`config.mk`:
```
export PLATFORM = ihp-sg13g2
export DESIGN_NAME = gshare_pht_flat
export DESIGN_NICKNAME = d
export VERILOG_FILES = /design/src/rtl/bp_pkg.sv /design/src/rtl/gshare_pht_if.sv /design/src/rtl/pht_ram.sv /design/src/rtl/gshare_pht.sv /design/src/flat_wrapper.sv
export SDC_FILE = /design/constraint.sdc
export NUM_CORES = 1
export LEC_CHECK = 0
export ABC_AREA = 1
export BUFFER_PORTS_ARGS = -buffer_cell sg13g2_buf_2
export CAP_MARGIN = 20
export CORE_MARGIN = 20
export CORE_UTILIZATION = 53
export CTS_CLUSTER_SIZE = 4
export DETAILED_ROUTE_END_ITERATION = 16
export GPL_TIMING_DRIVEN = 1
export PLACE_DENSITY = 0.72
export SLEW_MARGIN = 25
export SYNTH_ARGS = -nofsm -noshare
export SYNTH_HDL_FRONTEND = slang
export SYNTH_SLANG_ARGS = --single-unit
```
`constraint.sdc`:
```
create_clock -name clk_in -period 1.6 [get_ports clk_in]
set_input_delay 0.08 -clock clk_in [delete_from_list [all_inputs] [get_ports clk_in]]
set_output_delay 0.08 -clock clk_in [all_outputs]
set_load 0.01 [all_outputs]
```
`src/rtl/bp_pkg.sv`:
```
// Shared types and counter/hash helpers for the gshare branch predictor.
package bp_pkg;

  typedef enum logic [0:0] {INIT, RUN} state_e;

  function automatic int unsigned weakly_nt(int unsigned count);
    return (32'd1 << (count - 32'd1)) - 32'd1;
  endfunction

  function automatic int unsigned sat_inc(int unsigned val, int unsigned count);
    return (val == ((32'd1 << count) - 32'd1)) ? val : val + 32'd1;
  endfunction

  function automatic int unsigned sat_dec(int unsigned val);
    return (val == 32'd0) ? val : val - 32'd1;
  endfunction

  // History is zero-extended into the low index bits before folding.
  function automatic int unsigned hash(int unsigned index, int unsigned hist);
    return index ^ hist;
  endfunction

endpackage

```
`src/rtl/gshare_pht_if.sv`:
```
// Fetch lookup and EX/MEM training signals between the pipeline and the gshare PHT.
interface gshare_pht_if #(
  parameter int unsigned INDEX_BITS = 5,
  parameter int unsigned COUNT      = 2,
  parameter int unsigned HIST       = 5
);
  logic                  fetch_valid_in;
  logic [INDEX_BITS-1:0] fetch_index_in;
  logic                  fetch_taken_out;
  logic [COUNT-1:0]      fetch_confidence_out;
  logic [HIST-1:0]       fetch_hist_out;
  logic                  ready_out;
  logic                  update_in;
  logic [INDEX_BITS-1:0] exmem_index_in;
  logic [HIST-1:0]       exmem_hist_in;
  logic                  exmem_taken_in;
  logic                  mispredict_in;

  modport master (
    output fetch_valid_in, fetch_index_in, update_in, exmem_index_in, exmem_hist_in,
           exmem_taken_in, mispredict_in,
    input  fetch_taken_out, fetch_confidence_out, fetch_hist_out, ready_out
  );

  modport slave (
    input  fetch_valid_in, fetch_index_in, update_in, exmem_index_in, exmem_hist_in,
           exmem_taken_in, mispredict_in,
    output fetch_taken_out, fetch_confidence_out, fetch_hist_out, ready_out
  );
endinterface

```
`src/rtl/pht_ram.sv`:
```
// Counter storage: two combinational read ports (fetch, update) and one synchronous write port.
module pht_ram #(
  parameter int unsigned INDEX_BITS = 5,
  parameter int unsigned COUNT      = 2
) (
  input  logic                  clk,
  input  logic [INDEX_BITS-1:0] fetch_idx,
  output logic [COUNT-1:0]      fetch_data,
  input  logic [INDEX_BITS-1:0] upd_idx,
  output logic [COUNT-1:0]      upd_data,
  input  logic                  we,
  input  logic [INDEX_BITS-1:0] wr_idx,
  input  logic [COUNT-1:0]      wr_data
);
  logic [COUNT-1:0] mem [2**INDEX_BITS];

  always_ff @(posedge clk) begin
    if (we) mem[wr_idx] <= wr_data;
  end

  assign fetch_data = mem[fetch_idx];
  assign upd_data   = mem[upd_idx];
endmodule

```
`src/rtl/gshare_pht.sv`:
```
// Gshare pattern history table: GHR-hashed lookup, saturating training, init sweep, GHR repair.
// Optional same-cycle update-to-fetch forwarding is compiled in with PHT_BYPASS_EN.
module gshare_pht
  import bp_pkg::*;
#(
  parameter int unsigned INDEX_BITS = 5,
  parameter int unsigned COUNT      = 2,
  parameter int unsigned HIST       = 5
) (
  input  logic       clk_in,
  input  logic       rst_in,
  gshare_pht_if.slave bus
);
  localparam int unsigned            Entries   = 2**INDEX_BITS;
  localparam logic [INDEX_BITS-1:0] LastEntry = INDEX_BITS'(Entries - 1);
  localparam logic [COUNT-1:0]      InitCount = COUNT'(weakly_nt(COUNT));

  state_e                state_q;
  logic [INDEX_BITS-1:0] sweep_q;
  logic [HIST-1:0]       ghr_q;

  logic                  running;
  logic [INDEX_BITS-1:0] fetch_hash, upd_hash, wr_idx;
  logic [COUNT-1:0]      fetch_rd, upd_rd, upd_cnt, wr_data, fetch_cnt;
  logic                  ram_we;

  assign running    = (state_q == RUN);
  assign fetch_hash = INDEX_BITS'(hash(32'(bus.fetch_index_in), 32'(ghr_q)));
  assign upd_hash   = INDEX_BITS'(hash(32'(bus.exmem_index_in), 32'(bus.exmem_hist_in)));
  assign upd_cnt    = bus.exmem_taken_in ? COUNT'(sat_inc(32'(upd_rd), COUNT))
                                         : COUNT'(sat_dec(32'(upd_rd)));

  // The sweep owns the write port until the table is fully initialised.
  assign ram_we  = !running || bus.update_in;
  assign wr_idx  = running ? upd_hash : sweep_q;
  assign wr_data = running ? upd_cnt : InitCount;

  pht_ram #(
    .INDEX_BITS (INDEX_BITS),
    .COUNT      (COUNT)
  ) u_ram (
    .clk        (clk_in),
    .fetch_idx  (fetch_hash),
    .fetch_data (fetch_rd),
    .upd_idx    (upd_hash),
    .upd_data   (upd_rd),
    .we         (ram_we),
    .wr_idx     (wr_idx),
    .wr_data    (wr_data)
  );

`ifdef PHT_BYPASS_EN
  assign fetch_cnt = (running && bus.update_in && (upd_hash == fetch_hash)) ? upd_cnt : fetch_rd;
`else
  assign fetch_cnt = fetch_rd;
`endif

  assign bus.fetch_confidence_out = fetch_cnt;
  assign bus.fetch_taken_out      = fetch_cnt[COUNT-1];
  assign bus.fetch_hist_out       = ghr_q;
  assign bus.ready_out            = running;

  always_ff @(posedge clk_in) begin
    if (rst_in) begin
      state_q <= INIT;
      sweep_q <= '0;
      ghr_q   <= '0;
    end else begin
      unique case (state_q)
        INIT: begin
          sweep_q <= sweep_q + INDEX_BITS'(1);
          if (sweep_q == LastEntry) state_q <= RUN;
        end
        RUN: begin
          // Truncating casts keep the low HIST bits, so HIST=1 degenerates to a plain load.
          if (bus.update_in && bus.mispredict_in) begin
            ghr_q <= HIST'({bus.exmem_hist_in, bus.exmem_taken_in});
          end else if (bus.fetch_valid_in) begin
            ghr_q <= HIST'({ghr_q, fetch_cnt[COUNT-1]});
          end
        end
        default: state_q <= INIT;
      endcase
    end
  end
endmodule

```
`src/flat_wrapper.sv`:
```
// flat-port wrapper written by rule: the top's interface ports become plain ports
module gshare_pht_flat import bp_pkg::*;
#(
  parameter int unsigned INDEX_BITS = 5,
  parameter int unsigned COUNT      = 2,
  parameter int unsigned HIST       = 5
)
  (clk_in, rst_in, bus_fetch_valid_in, bus_fetch_index_in, bus_update_in, bus_exmem_index_in, bus_exmem_hist_in, bus_exmem_taken_in, bus_mispredict_in, bus_fetch_taken_out, bus_fetch_confidence_out, bus_fetch_hist_out, bus_ready_out);
  gshare_pht_if #(.INDEX_BITS(INDEX_BITS), .COUNT(COUNT), .HIST(HIST)) bus_i ();
  input  logic clk_in;
  input  logic rst_in;
  input wire logic [$bits(bus_i.fetch_valid_in)-1:0] bus_fetch_valid_in;
  input wire logic [$bits(bus_i.fetch_index_in)-1:0] bus_fetch_index_in;
  input wire logic [$bits(bus_i.update_in)-1:0] bus_update_in;
  input wire logic [$bits(bus_i.exmem_index_in)-1:0] bus_exmem_index_in;
  input wire logic [$bits(bus_i.exmem_hist_in)-1:0] bus_exmem_hist_in;
  input wire logic [$bits(bus_i.exmem_taken_in)-1:0] bus_exmem_taken_in;
  input wire logic [$bits(bus_i.mispredict_in)-1:0] bus_mispredict_in;
  output wire logic [$bits(bus_i.fetch_taken_out)-1:0] bus_fetch_taken_out;
  output wire logic [$bits(bus_i.fetch_confidence_out)-1:0] bus_fetch_confidence_out;
  output wire logic [$bits(bus_i.fetch_hist_out)-1:0] bus_fetch_hist_out;
  output wire logic [$bits(bus_i.ready_out)-1:0] bus_ready_out;
  assign bus_i.fetch_valid_in = bus_fetch_valid_in;
  assign bus_i.fetch_index_in = bus_fetch_index_in;
  assign bus_i.update_in = bus_update_in;
  assign bus_i.exmem_index_in = bus_exmem_index_in;
  assign bus_i.exmem_hist_in = bus_exmem_hist_in;
  assign bus_i.exmem_taken_in = bus_exmem_taken_in;
  assign bus_i.mispredict_in = bus_mispredict_in;
  assign bus_fetch_taken_out = bus_i.fetch_taken_out;
  assign bus_fetch_confidence_out = bus_i.fetch_confidence_out;
  assign bus_fetch_hist_out = bus_i.fetch_hist_out;
  assign bus_ready_out = bus_i.ready_out;
  gshare_pht #(.INDEX_BITS(INDEX_BITS), .COUNT(COUNT), .HIST(HIST)) u_core (.clk_in(clk_in), .rst_in(rst_in), .bus(bus_i));
endmodule
```
==> summary.txt <==
Die
  – Die Span X: 175.1 µm
  – Die H: 175.1 µm
  – Starting density of the core: a little over half
  – Core area: about 18,000 µm²
  – Boundary Pins: 30
  – # Taps: 0
  – Num rows: 35
  – Full die area: a little over 30,000 µm²

Placed design
  – Port Buffers: 29
  – Final Wtd Congestion: between 0.4 and 0.5
  – Final HPWL DP: approximately 16 mm
  – DP Area: 10,590 µm²

Flow run
  – Max-cap violation count: 0

Timing
  – Final setup margin: -118.5 ps
  – Final hold viol count: 0
  – Clk_skew: about 12 ps
  – RSZ-0062 raised after global routing: true
  – Achievable clock frequency: 0.5819 GHz
  – Fin crit share: 107.4%
  – Slew HR: between 80% and 90%
  – Setup violations, final: 4
  – Pins Over Slew Limit: 0
  – Period minus WS final: around 1700 ps
  – Max-fanout violation count: 1
  – Worst-Margin Slew: 406.9 ps

Clocking
  – CTS root buffer: buf_4
  – CTS Buf Count: 17
  – Reg clk slew, reported paths: 40 ps
  – TritonCTS clock tree: done
  – Max H-tree Level: 4
  – Worst-case clock buffer depth: 2
  – Clk sinks: 75
  – Worst-skew pair later-pin latency: 340 ps

Power and ir drop
  – Peak supply drop: 10,580 µV
  – Total power: between 4000 and 5000 µW
  – PwrDens: 419.9 nW/µm²
  – Leakage Power: 0.4601 µW

GRT
  – Metal2 usage: about 24%
  – GRT Total Usage: approximately 9%
  – Initial antenna violation count: 0
  – Metal3 Use GR: ~14%
  – Vias in the first global route: 5,232
  – Largest net degree at the start of global routing: 17
  – Top Usage Layer GRT: Metal2
  – Metal4 Usage GRT: 0%
  – Total grt overflow: 0
  – First-pass GRT wire length: around 33 mm

Synthesis
  – Yosys warnings: 1
  – Share of the synthesized area in the top cell type: between 30% and 40%
  – Seq/Total Area, Yosys: about 38%
  – Post-synthesis compound-gate area fraction: between 8 and 9%
  – Cell taking the most area after synthesis: dfrbpq_1
  – Post-Syn Area per Cell: between 10 and 15 µm²
  – Simple-gate share of the synthesized area: between 30% and 40%
  – #FFs+latches synth: 75
  – Xor and xnor area share after synthesis: 1.051%
  – Cell variety after synth: 29
  – Top cells by area, synth: dfrbpq_1, nand2_1, nand3_1, inv_1, nand2_2
  – Main combinational cell family by area after synthesis: simple AND/OR/NAND/NOR gates
  – Post-Synthesis Cells: slightly below 800
  – Post-synthesis mux area share: 0%
  – Top_reg_cell synth: dfrbpq_1
  – Post-Synthesis Cell Area: approximately 9700 µm²

Cells and area
  – Share of cells above drive strength 1: 17.65%
  – NumNets Final: a little under 1,000
  – Most common cell after layout, fill and taps aside: nand2_1
  – Post-route design area: between 10,000 and 15,000 µm²
  – Fill count: between 900 and 1,000
  – Commonest cells after routing, fill and taps aside: nand2_1, nand3_1, inv_1, tiehi, dfrbpq_1
  – Area growth syn-to-layout: 18.27%
  – Antenna diodes: 0

Critical path
  – Setup crit end: bus_fetch_confidence_out[0]
  – Critical Path RT: roughly 1500 ps
  – FF-to-FF setup slack: -120 ps
  – Critical path peak fanout: 8
  – Reg2Reg Depth: 17
  – Type of the worst setup path: reg -> out
  – Startpoint class of the critical path: flop
  – Reg-to-Reg Start: u_core.bus.fetch_hist_out[2]
  – Crit path DAT: between 1500 and 2000 ps
  – R2r endpoint: u_core.bus.fetch_hist_out[0]
  – Critical path origin: u_core.bus.fetch_hist_out[2]
  – CP Capture Type: output port

Min path
  – Worst Hold Depth: 5
  – Min-delay worst type: in -> reg

Drt
  – Drc violations: 0
  – Final wirelength: around 21 mm
  – Routed vias: 5,390
  – Final ANT Viol Nets: 0
  – Initial DRC count: about 360
  – Post-DR vias/cell: roughly 5.7
  – Wire per inst: 22.05 µm
  – Drt first pass iters: 5

Status
  – Failing checks: max-fanout violations, negative setup slack
  – Status: finished, violations left
[cells in the mapped netlist, drive strengths merged, types with 3 or more instances]
master and number:
o21ai 31, a21oi 46, and2 3, nand2 238, nand2b 11, nand3b 7
nor3 7, nor2 63, nand3 131, dfrbpq 75, a21o 4, buf 37
xor2 5, inv 101
[power breakdown]
group,internal [µW],switching (µW),total [µW]
clock network,762,511,1270
logic,309,419,728
registers,2720,76.3,2800
total,3800,1010,4800
[layout make-up]
cell class                 count  area, µm²  area share [%]
multi-input combinational    555       4797           41.94
sequential                    75       3678           32.15
timing repair buffer         118       1419           12.40
inverter                     101      580.6           5.076
tie                           75      544.3           4.759
clock buffer                  17      391.9           3.426
clock inverter                 5      27.22          0.2379
[per-stage QoR]
step / setup TNS [ps] / utilization, % / setup slack, ps / hold slack (ps) / std cells
detailed placement: -257.8 / 59.34 / -22.31 / 231.0 / 904
finish: -471.6 / 64.10 / -118.5 / 26.85 / 946
global placement: 0 / 59.30 / 14.98 / 217.8 / 903
floorplan: 0 / - / 324.6 / 187.5 / 843
global route: -922.4 / 64.10 / -253.7 / 3.130 / 946
CTS: -185.4 / 63.54 / -83.17 / 9.849 / 944
[critical path, stage by stage (launching register included)]
cell and delay, ps:
dfrbpq_2 200, or2_1 80, nand2_2 70, inv_1 90, buf_4 140, a21oi_1 70
a221oi_1 180, o21ai_1 110, nor2b_2 100, a22oi_1 130, buf_2 130
[sequential cells by signal, indices dropped and copies added, names as in the netlist]
register,flops
u_core.bus.ready_out,1
u_core.sweep_q,5
u_core.bus.fetch_hist_out,5
u_core.u_ram.mem,64
[metal layers]
metal,up-vias,routed length (µm)
Metal5,-,0
Metal4,0,1054
Metal3,211,8751
Metal2,2407,11050
Metal1,2772,-
[kinds of logic after synthesis]
kind of cell,count (synthesis)
flops,75
compound gates,85
xor+xnor,7
buf+inv,138
simple gates,463
other cells,1
[what timing repair did]
action,in CTS,in global routing
setup buffers,17,2
hold buffers,1,0
gates resized for setup,32,14
hold endpoints to repair,3,0
pin swaps,20,7
setup endpoints to repair,3,4
[how the worst min path moves through the flow]
stage               slack [ps]                      endpoint            startpoint
floorplan                  190  u_core.bus.fetch_hist_out[1]                rst_in
global placement           220  u_core.bus.fetch_hist_out[2]                rst_in
detailed placement         230  u_core.bus.fetch_hist_out[2]                rst_in
CTS                         10  u_core.bus.fetch_hist_out[4]  bus_exmem_hist_in[3]
global route                 3  u_core.bus.fetch_hist_out[2]  bus_exmem_hist_in[1]
finish                      30  u_core.bus.fetch_hist_out[4]  bus_exmem_hist_in[3]
No activity file was read; power rests on OpenSTA's default activity.
